$ cat config.mk
export PLATFORM = ihp-sg13g2
export DESIGN_NAME = mem_test_con
export DESIGN_NICKNAME = d
export VERILOG_FILES = /design/src/rtl/mem_test_con_pkg.sv /design/src/rtl/mem_test_con_pulse_gen.sv /design/src/rtl/mem_test_con.sv
export SDC_FILE = /design/constraint.sdc
export NUM_CORES = 1
export LEC_CHECK = 0
export BUFFER_PORTS_ARGS = -buffer_cell sg13g2_buf_2
export CAP_MARGIN = 10
export CORE_MARGIN = 20
export CORE_UTILIZATION = 35
export CTS_CLUSTER_SIZE = 6
export DETAILED_ROUTE_END_ITERATION = 10
export PLACE_DENSITY_LB_ADDON = 0.3
export SLEW_MARGIN = 20
export SYNTH_ARGS = -nofsm -noshare
export SYNTH_HDL_FRONTEND = slang
export SYNTH_HIERARCHICAL = 1
export SYNTH_SLANG_ARGS = --single-unit
$ cat constraint.sdc
create_clock -name clk -period 3.1 [get_ports clk]
set_input_delay 0.93 -clock clk [delete_from_list [all_inputs] [get_ports clk]]
set_output_delay 0.93 -clock clk [all_outputs]
set_load 0.03 [all_outputs]
$ cat src/rtl/mem_test_con_pkg.sv
// Shared definitions for the SDRAM/DSEC test sequencer.
//   DEF_ADDR_W            default SDRAM row-address width
//   MEM_WRITE / MEM_READ  encodings of the w_rn strobe
//   state_t               sequencer state encoding
package mem_test_con_pkg;

    localparam int DEF_ADDR_W = 13;

    localparam logic MEM_WRITE = 1'b1;
    localparam logic MEM_READ  = 1'b0;

    typedef enum logic [2:0] {
        ST_IDLE   = 3'd0,
        ST_W_REQ  = 3'd1,
        ST_W_WAIT = 3'd2,
        ST_R_REQ  = 3'd3,
        ST_R_WAIT = 3'd4,
        ST_D_REQ  = 3'd5,
        ST_D_WAIT = 3'd6,
        ST_DONE   = 3'd7
    } state_t;

endpackage

$ cat src/rtl/mem_test_con_pulse_gen.sv
// Registered one-cycle strobe generator.
//   clk      system clock
//   rst      synchronous active-high reset, clears the strobe
//   i_fire   combinational request, high for the single cycle before the strobe
//   o_pulse  registered strobe, follows i_fire by one clock
module mem_test_con_pulse_gen (
    input  logic clk,
    input  logic rst,
    input  logic i_fire,
    output logic o_pulse
);

    always_ff @(posedge clk) begin
        if (rst) begin
            o_pulse <= 1'b0;
        end else begin
            o_pulse <= i_fire;
        end
    end

endmodule

$ cat src/rtl/mem_test_con.sv
// Test sequencer: writes a block of SDRAM words through mem_con, then reads
// the same block back, handing each word to DSEC and waiting for DSEC to
// finish before the next read. Control only; write data comes from elsewhere.
//   clk             system clock
//   rst             synchronous active-high reset
//   address         word address presented to mem_con (registered)
//   w_rn            1 = write, 0 = read (registered)
//   go              one-cycle request strobe to mem_con (registered)
//   memValid        one-cycle completion pulse from mem_con
//   dsec_out_valid  one-cycle pulse, DSEC finished the current word
//   dsec_in_valid   one-cycle pulse, memory word available to DSEC (registered)
//   dsec_rdy        DSEC can accept a word
//
// state     | meaning
// ----------+---------------------------------------------------------
// ST_IDLE   | after reset, dwells one cycle then starts the write pass
// ST_W_REQ  | go high, write request to mem_con
// ST_W_WAIT | waiting for memValid of the write
// ST_R_REQ  | go high, read request to mem_con
// ST_R_WAIT | waiting for memValid of the read
// ST_D_REQ  | waiting for dsec_rdy to hand over the word
// ST_D_WAIT | waiting for dsec_out_valid
// ST_DONE   | test block finished, parked until reset
module mem_test_con
    import mem_test_con_pkg::*;
#(
    parameter int                ADDR_W     = DEF_ADDR_W,
    parameter logic [ADDR_W-1:0] START_ADDR = '0,
    parameter int                NUM_WORDS  = 16
) (
    input  logic              clk,
    input  logic              rst,
    output logic [ADDR_W-1:0] address,
    output logic              w_rn,
    output logic              go,
    input  logic              memValid,
    input  logic              dsec_out_valid,
    output logic              dsec_in_valid,
    input  logic              dsec_rdy
);

    localparam logic [ADDR_W-1:0] LAST_CNT = ADDR_W'(NUM_WORDS - 1);

    state_t            r_state;
    state_t            w_state_nxt;
    logic [ADDR_W-1:0] r_cnt;
    logic [ADDR_W-1:0] w_cnt_nxt;
    logic [ADDR_W-1:0] r_addr;
    logic [ADDR_W-1:0] w_addr_nxt;
    logic              r_wrn;
    logic              w_wrn_nxt;
    logic              r_armed;
    logic              w_last;
    logic              w_go_fire;
    logic              w_iv_fire;

    assign w_last = (r_cnt == LAST_CNT);

    // r_armed is low only in the first cycle after reset, which is what
    // makes IDLE last one full cycle after release.
    always_ff @(posedge clk) begin
        if (rst) begin
            r_state <= ST_IDLE;
            r_cnt   <= '0;
            r_addr  <= START_ADDR;
            r_wrn   <= MEM_READ;
            r_armed <= 1'b0;
        end else begin
            r_state <= w_state_nxt;
            r_cnt   <= w_cnt_nxt;
            r_addr  <= w_addr_nxt;
            r_wrn   <= w_wrn_nxt;
            r_armed <= 1'b1;
        end
    end

    always_comb begin
        w_state_nxt = r_state;
        w_cnt_nxt   = r_cnt;
        w_addr_nxt  = r_addr;
        w_wrn_nxt   = r_wrn;
        case (r_state)
            ST_IDLE: begin
                if (r_armed) begin
                    w_state_nxt = ST_W_REQ;
                    w_cnt_nxt   = '0;
                    w_addr_nxt  = START_ADDR;
                    w_wrn_nxt   = MEM_WRITE;
                end
            end
            ST_W_REQ: w_state_nxt = ST_W_WAIT;
            ST_W_WAIT: begin
                if (memValid) begin
                    if (w_last) begin
                        w_state_nxt = ST_R_REQ;
                        w_cnt_nxt   = '0;
                        w_addr_nxt  = START_ADDR;
                        w_wrn_nxt   = MEM_READ;
                    end else begin
                        w_state_nxt = ST_W_REQ;
                        w_cnt_nxt   = r_cnt + 1'b1;
                        w_addr_nxt  = r_addr + 1'b1;
                    end
                end
            end
            ST_R_REQ: w_state_nxt = ST_R_WAIT;
            ST_R_WAIT: begin
                if (memValid) begin
                    w_state_nxt = ST_D_REQ;
                end
            end
            ST_D_REQ: begin
                if (dsec_rdy) begin
                    w_state_nxt = ST_D_WAIT;
                end
            end
            ST_D_WAIT: begin
                if (dsec_out_valid) begin
                    if (w_last) begin
                        w_state_nxt = ST_DONE;
                    end else begin
                        w_state_nxt = ST_R_REQ;
                        w_cnt_nxt   = r_cnt + 1'b1;
                        w_addr_nxt  = r_addr + 1'b1;
                    end
                end
            end
            ST_DONE: w_state_nxt = ST_DONE;
            default: w_state_nxt = ST_IDLE;
        endcase
    end

    // Strobes are registered so they line up with the REQ state itself and
    // with the first D_WAIT cycle; the two can never coincide.
    assign w_go_fire = (w_state_nxt == ST_W_REQ) || (w_state_nxt == ST_R_REQ);
    assign w_iv_fire = (r_state == ST_D_REQ) && dsec_rdy;

    mem_test_con_pulse_gen u_go_pulse (
        .clk     (clk),
        .rst     (rst),
        .i_fire  (w_go_fire),
        .o_pulse (go)
    );

    mem_test_con_pulse_gen u_iv_pulse (
        .clk     (clk),
        .rst     (rst),
        .i_fire  (w_iv_fire),
        .o_pulse (dsec_in_valid)
    );

    assign address = r_addr;
    assign w_rn    = r_wrn;

endmodule

$ cat ihp-sg13g2_excerpts/config.mk
# Some lines of ihp-sg13g2/config.mk
# The design's config.mk overrides what is set with ?=.
export DONT_USE_CELLS += \
sg13g2_lgcp_1 \
sg13g2_sighold \
sg13g2_slgcp_1 \
sg13g2_dfrbp_2
export CORE_MARGIN ?= 17.5
export PLACE_DENSITY ?= 0.65
export MIN_ROUTING_LAYER    ?= Metal2
export MAX_ROUTING_LAYER    ?= Metal5
$ cat ihp-sg13g2_excerpts/tech.lef
# Some lines of ihp-sg13g2/lef/sg13g2_tech.lef
LAYER Metal2
  TYPE ROUTING ;
  DIRECTION VERTICAL ;
  PITCH 0.48 ;
  WIDTH 0.20 ;
END Metal2
LAYER Metal3
  TYPE ROUTING ;
  DIRECTION HORIZONTAL ;
  PITCH 0.42 ;
  WIDTH 0.20 ;
END Metal3
LAYER Metal4
  TYPE ROUTING ;
  DIRECTION VERTICAL ;
  PITCH 0.48 ;
  WIDTH 0.20 ;
END Metal4
LAYER Metal5
  TYPE ROUTING ;
  DIRECTION HORIZONTAL ;
  PITCH 0.42 ;
  WIDTH 0.20 ;
END Metal5
# Some lines of ihp-sg13g2/lef/sg13g2_stdcell.lef
SITE CoreSite
  CLASS CORE ;
  SIZE 0.48 BY 3.78 ;
END CoreSite
$ cat ihp-sg13g2_excerpts/setRC.tcl
# Some lines of ihp-sg13g2/setRC.tcl
# kohm/um and pF/um, for estimates until the routed wires are extracted.
set_layer_rc -layer Metal2 -resistance 2.53519E-03 -capacitance 1.69121E-04
set_layer_rc -layer Metal3 -resistance 1.54329E-03 -capacitance 1.82832E-04
set_layer_rc -layer Metal4 -resistance 6.31424E-04 -capacitance 1.66454E-04
set_layer_rc -layer Metal5 -resistance 6.84051E-04 -capacitance 8.57431E-05
set_wire_rc -signal -resistance 2.07259E-03 -capacitance 1.73072E-04
set_wire_rc -clock -resistance 2.48603E-03 -capacitance 1.44812E-04
$ cat ihp-sg13g2_excerpts/cells.lib
/* Parts of the Liberty data used for synthesis and timing (excerpt, values as in the source).
   Cells: for some kinds of gate, the type with the most total area after synthesis of run 1. Some
   cells of the worst setup path after layout of run 1 are included. Delay tables are given for some
   arcs of that path, cut to the rows and columns near its slews and loads. Of an arc's conditions,
   only those that set its delay on the path are kept. Other cells, attributes and tables are
   omitted. */
/* ihp-sg13g2/lib/sg13g2_stdcell_typ_1p20V_25C.lib */
library (sg13g2_stdcell_typ_1p20V_25C) {
  delay_model : table_lookup;
  capacitive_load_unit (1,pf);
  leakage_power_unit : "1pW";
  time_unit : "1ns";
  voltage_unit : "1V";
  nom_temperature : 25;
  nom_voltage : 1.2;
  operating_conditions (sg13g2_stdcell_typ_1p20V_25C) {
    process : 1;
    temperature : 25;
    voltage : 1.2;
  }
  lu_table_template (TIMING_DELAY_7x7ds1) {
    variable_1 : input_net_transition;
    variable_2 : total_output_net_capacitance;
  }
  cell (sg13g2_a21oi_2) {
    area : 14.5152;
    cell_leakage_power : 228.946;
    pin (Y) {
      direction : "output";
      function : "!((A1*A2)+B1)";
    }
    pin (A1) {
      direction : "input";
      capacitance : 0.00581304;
      rise_capacitance : 0.00575811;
      fall_capacitance : 0.00586796;
    }
    pin (A2) {
      direction : "input";
      capacitance : 0.00608028;
      rise_capacitance : 0.00617136;
      fall_capacitance : 0.0059892;
    }
    pin (B1) {
      direction : "input";
      capacitance : 0.00564011;
      rise_capacitance : 0.00578165;
      fall_capacitance : 0.00549856;
    }
  }
  cell (sg13g2_a221oi_1) {
    area : 14.5152;
    pin (Y) {
      direction : "output";
      function : "!((A1*A2)+(B1*B2)+C1)";
      timing () {
        related_pin : "B2";
        timing_sense : negative_unate;
        timing_type : combinational;
        when : "(A1 * !A2 * B1 * !C1)";
        cell_rise (TIMING_DELAY_7x7ds1) {
          index_1 ("0.0186, 0.0966");
          index_2 ("0.001, 0.0234");
          values ( \
            "0.107336, 0.3069", \
            "0.136267, 0.33759" \
          );
        }
      }
    }
    pin (A1) {
      direction : "input";
      capacitance : 0.00296655;
      rise_capacitance : 0.00294125;
      fall_capacitance : 0.00299185;
    }
    pin (A2) {
      direction : "input";
      capacitance : 0.00300247;
      rise_capacitance : 0.00305076;
      fall_capacitance : 0.00295419;
    }
    pin (B1) {
      direction : "input";
      capacitance : 0.00292453;
      rise_capacitance : 0.00291621;
      fall_capacitance : 0.00293285;
    }
    pin (B2) {
      direction : "input";
      capacitance : 0.00302059;
      rise_capacitance : 0.00308525;
      fall_capacitance : 0.00295594;
    }
    pin (C1) {
      direction : "input";
      capacitance : 0.0028559;
      rise_capacitance : 0.00293337;
      fall_capacitance : 0.00277843;
    }
  }
  cell (sg13g2_buf_1) {
    area : 7.2576;
    pin (X) {
      direction : "output";
      function : "A";
      timing () {
        related_pin : "A";
        timing_sense : positive_unate;
        timing_type : combinational;
        cell_fall (TIMING_DELAY_7x7ds1) {
          index_1 ("0.0186, 0.0966, 0.174");
          index_2 ("0.0234, 0.039, 0.0648");
          values ( \
            "0.107891, 0.142774, 0.200168", \
            "0.142136, 0.177085, 0.234525", \
            "0.163464, 0.198522, 0.256115" \
          );
        }
      }
    }
    pin (A) {
      direction : "input";
      capacitance : 0.00226339;
      rise_capacitance : 0.00229273;
      fall_capacitance : 0.00223405;
    }
  }
  cell (sg13g2_dfrbpq_1) {
    area : 48.9888;
    cell_leakage_power : 510.516;
    pin (Q) {
      direction : "output";
      function : "IQ";
    }
    pin (CLK) {
      direction : "input";
      capacitance : 0.00276968;
      rise_capacitance : 0.00296935;
      fall_capacitance : 0.00253673;
    }
    pin (D) {
      direction : "input";
      capacitance : 0.00141962;
      rise_capacitance : 0.00140953;
      fall_capacitance : 0.00142972;
    }
    pin (RESET_B) {
      direction : "input";
      capacitance : 0.00508666;
      rise_capacitance : 0.00509659;
      fall_capacitance : 0.00507838;
    }
    ff (IQ,IQN) {
      clear : "RESET_B'";
      clocked_on : "CLK";
      next_state : "D";
    }
  }
  cell (sg13g2_inv_1) {
    area : 5.4432;
    pin (Y) {
      direction : "output";
      function : "!(A)";
      timing () {
        related_pin : "A";
        timing_sense : negative_unate;
        timing_type : combinational;
        cell_fall (TIMING_DELAY_7x7ds1) {
          index_1 ("0.0186, 0.0966");
          index_2 ("0.001, 0.0234");
          values ( \
            "0.0198838, 0.0721482", \
            "0.0396842, 0.11785" \
          );
        }
      }
    }
    pin (A) {
      direction : "input";
      capacitance : 0.00286745;
      rise_capacitance : 0.0029192;
      fall_capacitance : 0.00281571;
    }
  }
  cell (sg13g2_o21ai_1) {
    area : 9.072;
    cell_leakage_power : 126.64;
    pin (Y) {
      direction : "output";
      function : "!((A1+A2)*B1)";
    }
    pin (A1) {
      direction : "input";
      capacitance : 0.00337155;
      rise_capacitance : 0.00346418;
      fall_capacitance : 0.00327892;
    }
    pin (A2) {
      direction : "input";
      capacitance : 0.0033406;
      rise_capacitance : 0.00352754;
      fall_capacitance : 0.00315366;
    }
    pin (B1) {
      direction : "input";
      capacitance : 0.00320963;
      rise_capacitance : 0.00329962;
      fall_capacitance : 0.00311964;
    }
  }
  cell (sg13g2_or3_2) {
    area : 14.5152;
    cell_leakage_power : 170.385;
    pin (X) {
      direction : "output";
      function : "(A+B+C)";
      timing () {
        related_pin : "B";
        timing_sense : positive_unate;
        timing_type : combinational;
        cell_fall (TIMING_DELAY_7x7ds1) {
          index_1 ("0.0966, 0.174");
          index_2 ("0.001, 0.0468, 0.078");
          values ( \
            "0.19095, 0.282222, 0.323342", \
            "0.214567, 0.306466, 0.347586" \
          );
        }
      }
    }
    pin (A) {
      direction : "input";
      capacitance : 0.00258569;
      rise_capacitance : 0.00259398;
      fall_capacitance : 0.00257739;
    }
    pin (B) {
      direction : "input";
      capacitance : 0.00252154;
      rise_capacitance : 0.00255633;
      fall_capacitance : 0.00248675;
    }
    pin (C) {
      direction : "input";
      capacitance : 0.00239671;
      rise_capacitance : 0.002495;
      fall_capacitance : 0.00229842;
    }
  }
}
**Word-level counts from Yosys, hierarchy flattened**

Cells that the tools add are included.

- Word-level logic and storage cells: 55
- Bits of input ports: 5
- Register bits: 33
- Output and inout port bits: 16

- Reductions and logical operators: 7
- Muxes and demuxes: 24
- $add $sub $neg: 2
- Equal/unequal tests: 15

Operators by type and width:

| cell | number |
|---|---|
| two-way mux 13 bit | 9 |
| one-hot mux 13 bit (3 select lines) | 2 |
| adder 13 x 1 -> 13 bit (second input constant) | 2 |
| one-hot mux 3 bit (8 select lines) | 1 |
| two-way mux 3 bit | 6 |
| equality test 13 x 4 -> 1 bit (second input constant) | 1 |
| equality test 3 bit (second input constant) | 4 |
| != test 2 bit (second input constant) | 5 |
| equality test 3 x 2 -> 1 bit (second input constant) | 3 |
| equality test 3 x 1 -> 1 bit (second input constant) | 2 |
| AND reduction 5 bit | 1 |
| two-way mux 1 bit | 4 |
| AND reduction 4 bit | 1 |
| zero test 3 bit | 1 |
| nonzero test 3 bit | 1 |
| two-way mux 2 bit | 1 |
| one-hot mux 1 bit (2 select lines) | 1 |
| nonzero test 2 bit | 1 |
| logical AND 1 bit | 1 |
| logical OR 1 bit | 1 |

**Longest topological paths before layout**

Gate-level depths: netlist of run 1.

- Depth after elaboration: 6
- Mapped depth: 7
- Depth with buffers taken out: 6

**Hierarchy**

The synthesis of run 1 kept the hierarchy.

Modules (own cells, without submodules):

| module | sequential area each (um^2) | cells each | area each (um^2) | times used |
|---|---|---|---|---|
| mem_test_con | 1518.7 | 199 | 3264.1 | 1 |
| mem_test_con_pulse_gen | 49.0 | 3 | 68.9 | 2 |

**Worst setup path before layout of run 1**

No wires, ideal clock.

- Path type: in2reg
- Start point: input port memValid
- End point: register r_addr[11], in the netlist address[11]
- Arrival time: 1.744 ns
- Data required time: 2.973 ns
- Cell stages on the path: 6
- Setup time: 0.127 ns
- Path slack: 1.228 ns
- Path buffers: 1
- Cell sequence: inv_1 a221oi_1 a21oi_2 buf_8 or3_2 a21oi_2

- Word-level cells in the longest chain between the ends: 2

RTL lines:

| item | line | RTL |
|---|---|---|
| from (decl) | mem_test_con.sv:36 | `input logic memValid,` |
| != test 2 bit (no line) | n/a |  |
| AND reduction 5 bit (no line) | n/a |  |
| to (signal assigned) | mem_test_con.sv:71 | `r_addr <= w_addr_nxt;` |
| to (decl) | mem_test_con.sv:48 | `logic [ADDR_W-1:0] r_addr;` |

No other way between the ends.
A chain may end at the register's enable or synchronous reset.

**Worst setup path after layout of run 1**

- Start point: input port memValid
- End point: register r_addr[3], in the netlist address[3]

Same word-level chain as after synthesis.

**Cells and area after synthesis of run 1, for the excerpt's cell types**

Instances and area:

| cell type | number | area (um^2) |
|---|---|---|
| dfrbpq_1 | 33 | 1616.6 |
| o21ai_1 | 27 | 244.9 |
| a21oi_2 | 12 | 174.2 |
| or3_2 | 10 | 145.2 |
| inv_1 | 11 | 59.9 |
| a221oi_1 | 3 | 43.5 |
| buf_1 | 4 | 29.0 |
| other types (24) | 105 | 1088.6 |
| all cells | 205 | 3402.0 |

**Cell delays on the worst setup path of the routed design of run 1**

With extracted wires. A load is pins plus wire; the timer also models wire resistance, so a delay can differ from the table's value at that load.

- Path type: in2reg
- Arrival at the input port: 0.9300 ns

Arc by arc:

| cell type | timing arc | transitions | input wire delay (ns) | input slew (ns) | fanout | load capacitance (pF) | arc delay (ns) |
|---|---|---|---|---|---|---|---|
| buf_2 | A -> X | rise -> rise | 0.0000 | 0.0001 | 7 | 0.0318 | 0.0938 |
| inv_1 | A -> Y | rise -> fall | 0.0005 | 0.0734 | 1 | 0.0034 | 0.0415 |
| a221oi_1 | B2 -> Y | fall -> rise | 0.0000 | 0.0270 | 3 | 0.0140 | 0.2263 |
| a21oi_2 | A1 -> Y | rise -> fall | 0.0001 | 0.2329 | 7 | 0.0279 | 0.1745 |
| buf_1 | A -> X | fall -> fall | 0.0006 | 0.1308 | 8 | 0.0456 | 0.2008 |
| buf_1 | A -> X | fall -> fall | 0.0003 | 0.1464 | 8 | 0.0343 | 0.1801 |
| or3_2 | B -> X | fall -> fall | 0.0001 | 0.1122 | 1 | 0.0071 | 0.2080 |
| a21oi_2 | A2 -> Y | fall -> rise | 0.0000 | 0.0471 | 1 | 0.0018 | 0.0635 |

- Arrival time: 2.1201 ns
- Data required time: 3.1939 ns
- Path slack: 1.0738 ns

==> results of run 1 <==
[flip-flops by register name, summed over array words and instances (netlist names)]
signal / cells
r_armed: 1
r_state: 3
w_rn: 1
u_go_pulse/o_pulse: 1
u_iv_pulse/o_pulse: 1
address: 13
r_cnt: 13
[critical path, stage by stage]
cell	delay [ps]
sg13g2_buf_2	90
sg13g2_inv_1	40
sg13g2_a221oi_1	230
sg13g2_a21oi_2	170
sg13g2_buf_1	200
sg13g2_buf_1	180
sg13g2_or3_2	210
sg13g2_a21oi_2	60
[cell families after synthesis]
group | after synthesis | share of synthesized area [%]
compound gates | 62 | 19.3
xor+xnor | 2 | 0.853
buf+inv | 21 | 5.55
flops | 33 | 47.5
mux | 2 | 1.07
other cells | 3 | 0.640
simple gates | 82 | 25.1
[layout make-up]
type / instances / area, um^2
Sequential cell: 33 / 1620
Multi-Input combinational cell: 148 / 1570
Fill cell: 606 / 5390
Tie cell: 33 / 240
Clock buffer: 9 / 131
Timing Repair Buffer: 28 / 240
Clock inverter: 7 / 38.1
Inverter: 12 / 70.8
[metrics by stage]
stage                     hold slack [ps]  util (%)  total power, mW  std cells
after global placement                294      40.2            0.696        254
final                                 314      42.0            0.911        270
after CTS                             322      42.0            0.919        270
after floorplan                       298         -            0.682        235
after global routing                  341      42.0            0.947        270
after detailed placement              311      40.2            0.697        254
[metal layers]
layer / global-route usage, % / up-vias
Metal4: 0 / 0
Metal5: 0 / -
Metal3: 6.80 / 4
Metal2: 10.2 / 682
Metal1: - / 854
[how the worst max path moves through the flow]
stage | slack, ps | end | start | depth (start not counted)
6_report | 1070 | address[3] | memValid | 8
4_1_cts | 1080 | address[5] | memValid | 8
3_5_place_dp | 860 | address[3] | memValid | 8
2_1_floorplan | 1230 | address[11] | memValid | 6
3_3_place_gp | 880 | address[5] | memValid | 8
5_1_grt | 990 | address[5] | memValid | 8
[layout by cell type (no fill, tap or decap), types with 3 or more instances in the layout]
cell,n
sg13g2_a21o_1,3
sg13g2_a21oi_1,16
sg13g2_a21oi_2,12
sg13g2_a221oi_1,3
sg13g2_and2_1,6
sg13g2_buf_1,8
sg13g2_buf_2,20
sg13g2_buf_4,9
sg13g2_dfrbpq_1,33
sg13g2_inv_1,18
sg13g2_nand2_1,12
sg13g2_nand3_1,12
sg13g2_nand3b_1,5
sg13g2_nand4_1,8
sg13g2_nor2_1,9
sg13g2_nor3_1,3
sg13g2_o21ai_1,27
sg13g2_or3_1,6
sg13g2_or3_2,10
sg13g2_tiehi,33
[report_power, final]
part	switching (mW)	internal [mW]
Clock	0.106	0.113
Combinational	0.0634	0.0275
Sequential	0.00778	0.592
==> metrics.txt, run 1 <==
# TYPE chip_impl_metric gauge
chip_impl_info{name="critPathCaptureType",value="flip-flop"} 1
chip_impl_metric{name="drc_errors",unit=""} 0
chip_impl_info{name="root_buffer",value="sg13g2_buf_4"} 1
chip_impl_metric{name="worst-r2r-cell-count",unit=""} 7
chip_impl_metric{name="gpl_congestion",unit=""} 0.491
chip_impl_metric{name="synth_top_cell_area_share",unit="%"} 47.5
chip_impl_metric{name="clock_latency_of_the_later_clocked_register_in_the_worst_skew_pair",unit="ps"} 220
chip_impl_metric{name="starting_density_of_the_core",unit="%"} 36.6
chip_impl_metric{name="max_slew.worst_pin.slew",unit="ps"} 503
chip_impl_info{name="hold_path_end",value="w_rn"} 1
chip_impl_metric{name="post_route_standard_cell_area_excluding_fillers",unit="mm^2"} 0.00391
chip_impl_metric{name="boundaryPins",unit=""} 21
chip_impl_metric{name="dieArea",unit="mm^2"} 0.0192
chip_impl_metric{name="grt_overflow",unit=""} 0
chip_impl_metric{name="max_cap_viol_count",unit=""} 0
chip_impl_metric{name="wire_per_inst",unit="um"} 20.4
chip_impl_metric{name="layout.nets",unit=""} 270
chip_impl_metric{name="synthDistinctLibCells",unit=""} 31
chip_impl_metric{name="well_tap_count",unit=""} 0
chip_impl_metric{name="finClkSkew",unit="ps"} 4.04
chip_impl_metric{name="slew_headroom",unit="%"} 79.9
chip_impl_metric{name="cts_hold_buffers",unit=""} 0
chip_impl_metric{name="vdd_ir_drop_max",unit="V"} 0.00124
chip_impl_metric{name="cts_buffers",unit=""} 9
chip_impl_metric{name="yosys_warnings",unit=""} 5
chip_impl_metric{name="routedLengthmetal2",unit="um"} 2970
chip_impl_metric{name="grt_pass1_wl",unit="um"} 8990
chip_impl_info{name="tritoncts_clock_tree",value="built"} 1
chip_impl_metric{name="layout-drive-gt1-share",unit="%"} 20.7
chip_impl_metric{name="reg2reg_setup_slack",unit="ps"} 1380
chip_impl_metric{name="finalWorstSetupSlack",unit="ps"} 1070
chip_impl_metric{name="drv_slew",unit=""} 0
chip_impl_metric{name="synth_sequential_area_ratio",unit="%"} 47.5
chip_impl_metric{name="cts_setup_buffers",unit=""} 0
chip_impl_metric{name="worst_path_fanout_max",unit=""} 8
chip_impl_metric{name="metal4_wirelength",unit="um"} 7
chip_impl_metric{name="n_antenna_cell",unit=""} 0
chip_impl_metric{name="report.final.hold_viol_count",unit=""} 0
chip_impl_metric{name="drt_iter0_drc",unit=""} 65
chip_impl_info{name="worstSetupStartpointType",value="input pin"} 1
chip_impl_metric{name="firstDrtPassIters",unit=""} 4
chip_impl_metric{name="fp-row-count",unit=""} 25
chip_impl_metric{name="power-per-cell-area",unit="mW/mm^2"} 233
chip_impl_metric{name="clock.fmax",unit="MHz"} 494
chip_impl_metric{name="route.vias.total",unit=""} 1540
chip_impl_metric{name="worst_ep_required_time",unit="ps"} 3190
chip_impl_metric{name="place.detailed.hpwl",unit="um"} 4060
chip_impl_metric{name="die-height",unit="um"} 139
chip_impl_metric{name="p_leak",unit="nW"} 344
chip_impl_metric{name="pin_count_of_the_biggest_net_entering_global_routing",unit=""} 9
chip_impl_metric{name="pins_over_their_fanout_limit",unit=""} 0
chip_impl_metric{name="via_cell_ratio",unit=""} 5.70
chip_impl_metric{name="dieWidth",unit="um"} 139
chip_impl_metric{name="grt_antenna_before_repair",unit=""} 0
chip_impl_metric{name="timing.final.crit_share",unit="%"} 65.4
chip_impl_info{name="r2r-end",value="address[2]"} 1
chip_impl_metric{name="setup_violations",unit=""} 0
chip_impl_info{name="unrepaired_setup_endpoints_after_global_routing",value="false"} 1
chip_impl_info{name="yosys-top-cells-area",value="sg13g2_dfrbpq_1, sg13g2_o21ai_1, sg13g2_a21oi_2"} 1
chip_impl_info{name="worst_r2r_src",value="r_cnt[1]"} 1
chip_impl_metric{name="post_syn_area_per_cell",unit="um^2"} 16.6
chip_impl_info{name="yosys_most_used_dff",value="sg13g2_dfrbpq_1"} 1
chip_impl_metric{name="syn_inst",unit=""} 205
chip_impl_info{name="timing.hold.worst.start",value="w_rn"} 1
chip_impl_metric{name="place.port_buffers",unit=""} 20
chip_impl_info{name="worstHoldPathType",value="reg -> reg"} 1
chip_impl_metric{name="cts-htree-levels",unit=""} 3
chip_impl_metric{name="postSynthRegisterBits",unit=""} 33
chip_impl_metric{name="fin_setup_tns",unit="ps"} 0
chip_impl_metric{name="cp.arrival",unit="ps"} 2120
chip_impl_metric{name="clkSinkCount",unit=""} 33
chip_impl_info{name="synth_commonest_cells",value="sg13g2_dfrbpq_1, sg13g2_o21ai_1, sg13g2_a21oi_1"} 1
chip_impl_metric{name="min_path_cells",unit=""} 2
chip_impl_metric{name="cts_max_path_buffers",unit=""} 2
chip_impl_metric{name="areaGrowthSynthToFinish",unit="%"} 14.9
chip_impl_info{name="synth_most_common_cell",value="sg13g2_dfrbpq_1"} 1
chip_impl_metric{name="antenna_left",unit=""} 0
chip_impl_metric{name="grt_pass1_vias",unit=""} 1544
chip_impl_metric{name="clkTransAtPathRegs",unit="ps"} 40
chip_impl_metric{name="gr-usage-all-layers",unit="%"} 4.15
chip_impl_info{name="worstSetupPathType",value="in -> reg"} 1
chip_impl_metric{name="routed_wl",unit="um"} 5500
chip_impl_metric{name="post-route-min-period",unit="ps"} 2030
chip_impl_info{name="top_signal_layer_used",value="Metal4"} 1
chip_impl_metric{name="dp_slack",unit="ps"} 857
chip_impl_metric{name="wl_metal3",unit="um"} 2530
chip_impl_metric{name="place_area",unit="mm^2"} 0.00374
chip_impl_metric{name="area_of_the_core_region",unit="mm^2"} 0.00930
chip_impl_metric{name="syn-cell-area",unit="mm^2"} 0.00340
chip_impl_info{name="run_status",value="finished, final reports clean"} 1
chip_impl_info{name="cell_type_with_the_highest_aggregate_area_in_the_netlist",value="sg13g2_dfrbpq_1"} 1
chip_impl_metric{name="postCtsResizedCells",unit=""} 0
No activity file was read; power rests on OpenSTA's default activity.
==> inputs of run 2 (changes only) <==
==> constraint.sdc (replaced) <==
create_clock -name clk -period 2.1 [get_ports clk]
set_input_delay 0.63 -clock clk [delete_from_list [all_inputs] [get_ports clk]]
set_output_delay 0.63 -clock clk [all_outputs]
set_load 0.03 [all_outputs]
==> metrics.txt, run 2 (synthesis gave the netlist of run 1 again) <==
# TYPE chip_impl_metric gauge
chip_impl_metric{name="setup_violations",unit=""} 0
chip_impl_metric{name="pins_over_their_fanout_limit",unit=""} 0
chip_impl_metric{name="worst_path_fanout_max",unit=""} 8
chip_impl_metric{name="timing.final.crit_share",unit="%"} 75.9
chip_impl_metric{name="finClkSkew",unit="ps"} 3.38
chip_impl_metric{name="cts_buffers",unit=""} 9
chip_impl_info{name="worstSetupStartpointType",value="flip-flop"} 1
chip_impl_metric{name="well_tap_count",unit=""} 0
chip_impl_info{name="critPathCaptureType",value="flip-flop"} 1
chip_impl_metric{name="postCtsResizedCells",unit=""} 0
chip_impl_metric{name="wire_per_inst",unit="um"} 20.4
chip_impl_metric{name="max_slew.worst_pin.slew",unit="ps"} 453
chip_impl_metric{name="worst_ep_required_time",unit="ps"} 2210
chip_impl_info{name="run_status",value="finished, final reports clean"} 1
chip_impl_metric{name="worst-r2r-cell-count",unit=""} 6
chip_impl_metric{name="die-height",unit="um"} 139
chip_impl_metric{name="wl_metal3",unit="um"} 2500
chip_impl_metric{name="grt_pass1_wl",unit="um"} 8920
chip_impl_metric{name="post-route-min-period",unit="ps"} 1590
chip_impl_metric{name="cts_max_path_buffers",unit=""} 2
chip_impl_info{name="worst_r2r_src",value="r_cnt[1]"} 1
chip_impl_metric{name="boundaryPins",unit=""} 21
chip_impl_info{name="hold_path_end",value="w_rn"} 1
chip_impl_metric{name="firstDrtPassIters",unit=""} 4
chip_impl_metric{name="cp.arrival",unit="ps"} 1700
chip_impl_metric{name="p_leak",unit="nW"} 347
chip_impl_metric{name="drt_iter0_drc",unit=""} 97
chip_impl_info{name="worstSetupPathType",value="reg -> reg"} 1
chip_impl_metric{name="drv_slew",unit=""} 0
chip_impl_metric{name="antenna_left",unit=""} 0
chip_impl_metric{name="max_cap_viol_count",unit=""} 0
chip_impl_info{name="mostFrequentLayoutCells",value="sg13g2_dfrbpq_1, sg13g2_tiehi, sg13g2_o21ai_1"} 1
chip_impl_metric{name="dp_slack",unit="ps"} 274
chip_impl_metric{name="gpl_congestion",unit=""} 0.494
chip_impl_metric{name="metal4_wirelength",unit="um"} 83
chip_impl_metric{name="fin_setup_tns",unit="ps"} 0
chip_impl_metric{name="place.detailed.hpwl",unit="um"} 4160
chip_impl_info{name="timing.hold.worst.start",value="w_rn"} 1
chip_impl_metric{name="cts_setup_buffers",unit=""} 0
chip_impl_metric{name="drc_errors",unit=""} 0
chip_impl_metric{name="place.port_buffers",unit=""} 20
chip_impl_info{name="r2r-end",value="address[8]"} 1
chip_impl_info{name="tritoncts_clock_tree",value="built"} 1
chip_impl_metric{name="slew_headroom",unit="%"} 82.0
chip_impl_metric{name="clkSinkCount",unit=""} 33
chip_impl_metric{name="areaGrowthSynthToFinish",unit="%"} 15.5
chip_impl_metric{name="power-per-cell-area",unit="mW/mm^2"} 344
chip_impl_metric{name="routedLengthmetal2",unit="um"} 2970
chip_impl_metric{name="route.vias.total",unit=""} 1561
chip_impl_metric{name="min_path_cells",unit=""} 2
chip_impl_info{name="top_signal_layer_used",value="Metal4"} 1
chip_impl_metric{name="pin_count_of_the_biggest_net_entering_global_routing",unit=""} 9
chip_impl_metric{name="report.final.hold_viol_count",unit=""} 0
chip_impl_metric{name="dieWidth",unit="um"} 139
chip_impl_metric{name="grt_overflow",unit=""} 0
chip_impl_metric{name="routed_wl",unit="um"} 5550
chip_impl_metric{name="clock_latency_of_the_later_clocked_register_in_the_worst_skew_pair",unit="ps"} 230
chip_impl_metric{name="holdWs",unit="ps"} 304
chip_impl_metric{name="layout-drive-gt1-share",unit="%"} 21.3
chip_impl_metric{name="vdd_ir_drop_max",unit="V"} 0.00248
chip_impl_metric{name="dp.cells",unit=""} 256
chip_impl_metric{name="cts_hold_buffers",unit=""} 0
chip_impl_info{name="unrepaired_setup_endpoints_after_global_routing",value="false"} 1
chip_impl_metric{name="grt_pass1_vias",unit=""} 1530
chip_impl_info{name="root_buffer",value="sg13g2_buf_4"} 1
chip_impl_metric{name="area_of_the_core_region",unit="mm^2"} 0.00930
chip_impl_metric{name="clkTransAtPathRegs",unit="ps"} 40
chip_impl_metric{name="n_antenna_cell",unit=""} 0
chip_impl_info{name="worstHoldPathType",value="reg -> reg"} 1
chip_impl_metric{name="fp-row-count",unit=""} 25
chip_impl_metric{name="via_cell_ratio",unit=""} 5.74
chip_impl_metric{name="layout.nets",unit=""} 272
chip_impl_metric{name="finalWorstSetupSlack",unit="ps"} 507
chip_impl_metric{name="reg2reg_setup_slack",unit="ps"} 510
chip_impl_metric{name="clock.fmax",unit="MHz"} 628
chip_impl_metric{name="gr-usage-all-layers",unit="%"} 4.15
chip_impl_metric{name="starting_density_of_the_core",unit="%"} 36.6
chip_impl_metric{name="stdcell_count",unit=""} 272
chip_impl_metric{name="grt_antenna_before_repair",unit=""} 0
chip_impl_metric{name="dieArea",unit="mm^2"} 0.0192
chip_impl_metric{name="cts-htree-levels",unit=""} 3
run 2: cell types whose count changed in the layout (fill, tap and decap cells not counted), sizes merged:
cell / delta
buf: +2
run 2: power by group:
group          switching (mW)  internal [mW]
sequential             0.0131          0.874
combinational          0.0925         0.0433
clock                   0.160          0.167
total                   0.265           1.08
run 2: layout make-up:
type / count / area (um^2)
fill: 587 / 5370
clock buffer: 9 / 131
clock inverter: 7 / 38.1
inverter: 12 / 70.8
sequential: 33 / 1620
timing repair buffer: 30 / 258
tie: 33 / 240
multi-input combinational: 148 / 1570
run 2: routing by layer:
metal	global-route usage, %	up-vias
Metal1	-	857
Metal2	10.4	681
Metal3	6.67	23
Metal4	0	0
Metal5	0	-
run 2: worst max path at each step:
stage          startpoint     endpoint  slack, ps  cells past startpoint
2_1_floorplan    memValid  address[11]        530                      6
4_1_cts          r_cnt[1]   address[9]        500                      6
3_5_place_dp     memValid   address[9]        270                      7
5_1_grt          r_cnt[1]   address[9]        410                      6
3_3_place_gp     memValid   address[8]        320                      7
6_report         r_cnt[1]   address[8]        510                      6
run 2: per-stage QoR:
| step | utilization, % | total power, mW | instance area, um^2 |
|---|---|---|---|
| 6_report | 42.2 | 1.35 | 3930 |
| 5_1_grt | 42.2 | 1.40 | 3930 |
| 4_1_cts | 42.2 | 1.36 | 3930 |
| 3_5_place_dp | 40.4 | 1.03 | 3760 |
| 3_3_place_gp | 40.4 | 1.03 | 3760 |
| 2_1_floorplan | - | 1.01 | 3620 |
run 2: critical path, cell delays in order (launching register included):
cell and delay, ps:
sg13g2_dfrbpq_1 220, sg13g2_and4_2 250, sg13g2_nand4_1 290, sg13g2_a21oi_2 290, sg13g2_buf_1 220, sg13g2_or3_2 150
sg13g2_a21oi_2 50
==> inputs of run 3 (changes only) <==
==> constraint.sdc (replaced) <==
create_clock -name clk -period 1.6 [get_ports clk]
set_input_delay 0.48 -clock clk [delete_from_list [all_inputs] [get_ports clk]]
set_output_delay 0.48 -clock clk [all_outputs]
set_load 0.03 [all_outputs]
==> metrics.txt, run 3 (synthesis gave the netlist of run 1 again) <==
# TYPE chip_impl_metric gauge
chip_impl_metric{name="worst_ep_required_time",unit="ps"} 1710
chip_impl_info{name="root_buffer",value="sg13g2_buf_4"} 1
chip_impl_metric{name="power-per-cell-area",unit="mW/mm^2"} 447
chip_impl_metric{name="antenna_left",unit=""} 0
chip_impl_metric{name="cts_setup_buffers",unit=""} 0
chip_impl_metric{name="setup_violations",unit=""} 0
chip_impl_metric{name="cts_buffers",unit=""} 9
chip_impl_metric{name="layout-drive-gt1-share",unit="%"} 21.9
chip_impl_metric{name="gpl_congestion",unit=""} 0.495
chip_impl_metric{name="vdd_ir_drop_max",unit="V"} 0.00251
chip_impl_info{name="worstHoldPathType",value="reg -> reg"} 1
chip_impl_metric{name="cp.arrival",unit="ps"} 1460
chip_impl_metric{name="dieArea",unit="mm^2"} 0.0192
chip_impl_info{name="run_status",value="finished, final reports clean"} 1
chip_impl_metric{name="grt_pass1_vias",unit=""} 1575
chip_impl_info{name="mostFrequentLayoutCells",value="sg13g2_dfrbpq_1, sg13g2_tiehi, sg13g2_o21ai_1"} 1
chip_impl_metric{name="layout.nets",unit=""} 278
chip_impl_info{name="critPathCaptureType",value="flip-flop"} 1
chip_impl_metric{name="grt_overflow",unit=""} 0
chip_impl_info{name="cp_top_family",value="simple AND/OR/NAND/NOR gates"} 1
chip_impl_info{name="timing.critical_path.cells",value="and4_2 > nand4_1 > a21oi_2 > buf_1 > or3_2 > a21oi_2"} 1
chip_impl_metric{name="place_area",unit="mm^2"} 0.00384
chip_impl_metric{name="area_of_the_core_region",unit="mm^2"} 0.00930
chip_impl_info{name="crit_path_top_delay_cell",value="sg13g2_and4_2"} 1
chip_impl_metric{name="routed_wl",unit="um"} 5460
chip_impl_metric{name="n_antenna_cell",unit=""} 0
chip_impl_metric{name="timing.final.crit_share",unit="%"} 84.1
chip_impl_metric{name="worst_path_fanout_max",unit=""} 6
chip_impl_metric{name="clkSinkCount",unit=""} 33
chip_impl_metric{name="cts_max_path_buffers",unit=""} 2
chip_impl_metric{name="place.port_buffers",unit=""} 20
chip_impl_metric{name="via_cell_ratio",unit=""} 5.61
chip_impl_metric{name="route.vias.total",unit=""} 1560
chip_impl_info{name="critPathMostFrequentCell",value="sg13g2_a21oi_2"} 1
chip_impl_metric{name="clkTransAtPathRegs",unit="ps"} 40
chip_impl_metric{name="drv_slew",unit=""} 0
chip_impl_metric{name="clock.fmax",unit="MHz"} 743
chip_impl_metric{name="reg2reg_setup_slack",unit="ps"} 250
chip_impl_metric{name="post-route-min-period",unit="ps"} 1350
chip_impl_metric{name="firstDrtPassIters",unit=""} 4
chip_impl_metric{name="p_leak",unit="nW"} 347
chip_impl_metric{name="fillCellCount",unit=""} 569
chip_impl_metric{name="report.final.hold_viol_count",unit=""} 0
chip_impl_info{name="worstSetupPathType",value="reg -> reg"} 1
chip_impl_metric{name="boundaryPins",unit=""} 21
chip_impl_metric{name="fin_setup_tns",unit="ps"} 0
chip_impl_metric{name="place.detailed.hpwl",unit="um"} 4100
chip_impl_metric{name="areaGrowthSynthToFinish",unit="%"} 17.8
chip_impl_metric{name="cts_hold_buffers",unit=""} 0
chip_impl_metric{name="drc_errors",unit=""} 0
chip_impl_metric{name="finClkSkew",unit="ps"} 4.76
chip_impl_metric{name="cts-htree-levels",unit=""} 3
chip_impl_metric{name="clock_latency_of_the_later_clocked_register_in_the_worst_skew_pair",unit="ps"} 230
chip_impl_info{name="unrepaired_setup_endpoints_after_global_routing",value="false"} 1
chip_impl_metric{name="max_cap_viol_count",unit=""} 0
chip_impl_metric{name="worstPathBufferInverterCount",unit=""} 1
chip_impl_metric{name="pin_count_of_the_biggest_net_entering_global_routing",unit=""} 9
chip_impl_metric{name="grt_pass1_wl",unit="um"} 8870
chip_impl_info{name="worstSetupStartpointType",value="flip-flop"} 1
chip_impl_metric{name="holdWs",unit="ps"} 315
chip_impl_metric{name="slew_headroom",unit="%"} 90.8
chip_impl_metric{name="fp-row-count",unit=""} 25
chip_impl_metric{name="postCtsResizedCells",unit=""} 0
chip_impl_metric{name="starting_density_of_the_core",unit="%"} 36.6
chip_impl_metric{name="die-height",unit="um"} 139
chip_impl_metric{name="drt_iter0_drc",unit=""} 106
chip_impl_metric{name="gr-usage-all-layers",unit="%"} 4.13
chip_impl_info{name="tritoncts_clock_tree",value="built"} 1
chip_impl_metric{name="wire_per_inst",unit="um"} 19.6
chip_impl_metric{name="well_tap_count",unit=""} 0
chip_impl_metric{name="worst_stage_delay_on_the_critical_path",unit="ps"} 240
chip_impl_metric{name="max_slew.worst_pin.slew",unit="ps"} 230
chip_impl_metric{name="dieWidth",unit="um"} 139
chip_impl_metric{name="post_route_standard_cell_area_excluding_fillers",unit="mm^2"} 0.00401
chip_impl_metric{name="grt_antenna_before_repair",unit=""} 0
chip_impl_metric{name="pins_over_their_fanout_limit",unit=""} 0
-- run 3: cell count changes in the layout (fill, tap and decap cells not counted) --
cell / delta
sg13g2_buf_1: +3
sg13g2_buf_8: +2
sg13g2_buf_2: +1
-- run 3: final timing paths --
check | startpoint | end | cells past startpoint
min | w_rn | w_rn | 2
max reg2reg | r_cnt[2] | r_cnt[3] | 6
max | r_cnt[2] | r_cnt[3] | 6
min reg2reg | w_rn | w_rn | 2
-- run 3: power breakdown --
part	total [mW]	switching [mW]	internal, mW
logic	0.195	0.124	0.0708
clock network	0.434	0.215	0.219
registers	1.16	0.0139	1.15
total	1.79	0.353	1.44
-- run 3: metrics by stage --
step / instances / total power, mW / setup slack, ps / utilization (%)
after floorplan: 235 / 1.32 / 178 / -
after global placement: 262 / 1.37 / 82.0 / 41.3
after detailed placement: 262 / 1.37 / 38.1 / 41.3
after CTS: 278 / 1.81 / 248 / 43.1
after global routing: 278 / 1.87 / 144 / 43.1
final: 278 / 1.79 / 254 / 43.1
-- run 3: cell type report --
cell class,count,area [um^2],share of cell area [%]
Clock inverter,7,38.1,0.951
Timing Repair Buffer,36,336,8.38
Multi-Input combinational cell,148,1570,39.3
Clock buffer,9,131,3.26
Sequential cell,33,1620,40.4
Tie cell,33,240,5.98
Inverter,12,70.8,1.77
-- run 3: per-layer routing --
layer | share of wire [%] | wire length [um] | track usage [%] | vias up
Metal5 | 0 | 0 | 0 | -
Metal4 | 1.9 | 101 | 0 | 0
Metal3 | 46 | 2500 | 6.49 | 18
Metal2 | 52 | 2860 | 10.5 | 678
Metal1 | - | - | - | 864
-- run 3: worst register-to-register path: cells and delay by family (launching register included) --
family,cells,stage delay [ps]
simple gates,3,570
buf+inv,1,190
compound gates,2,250
flops,1,220
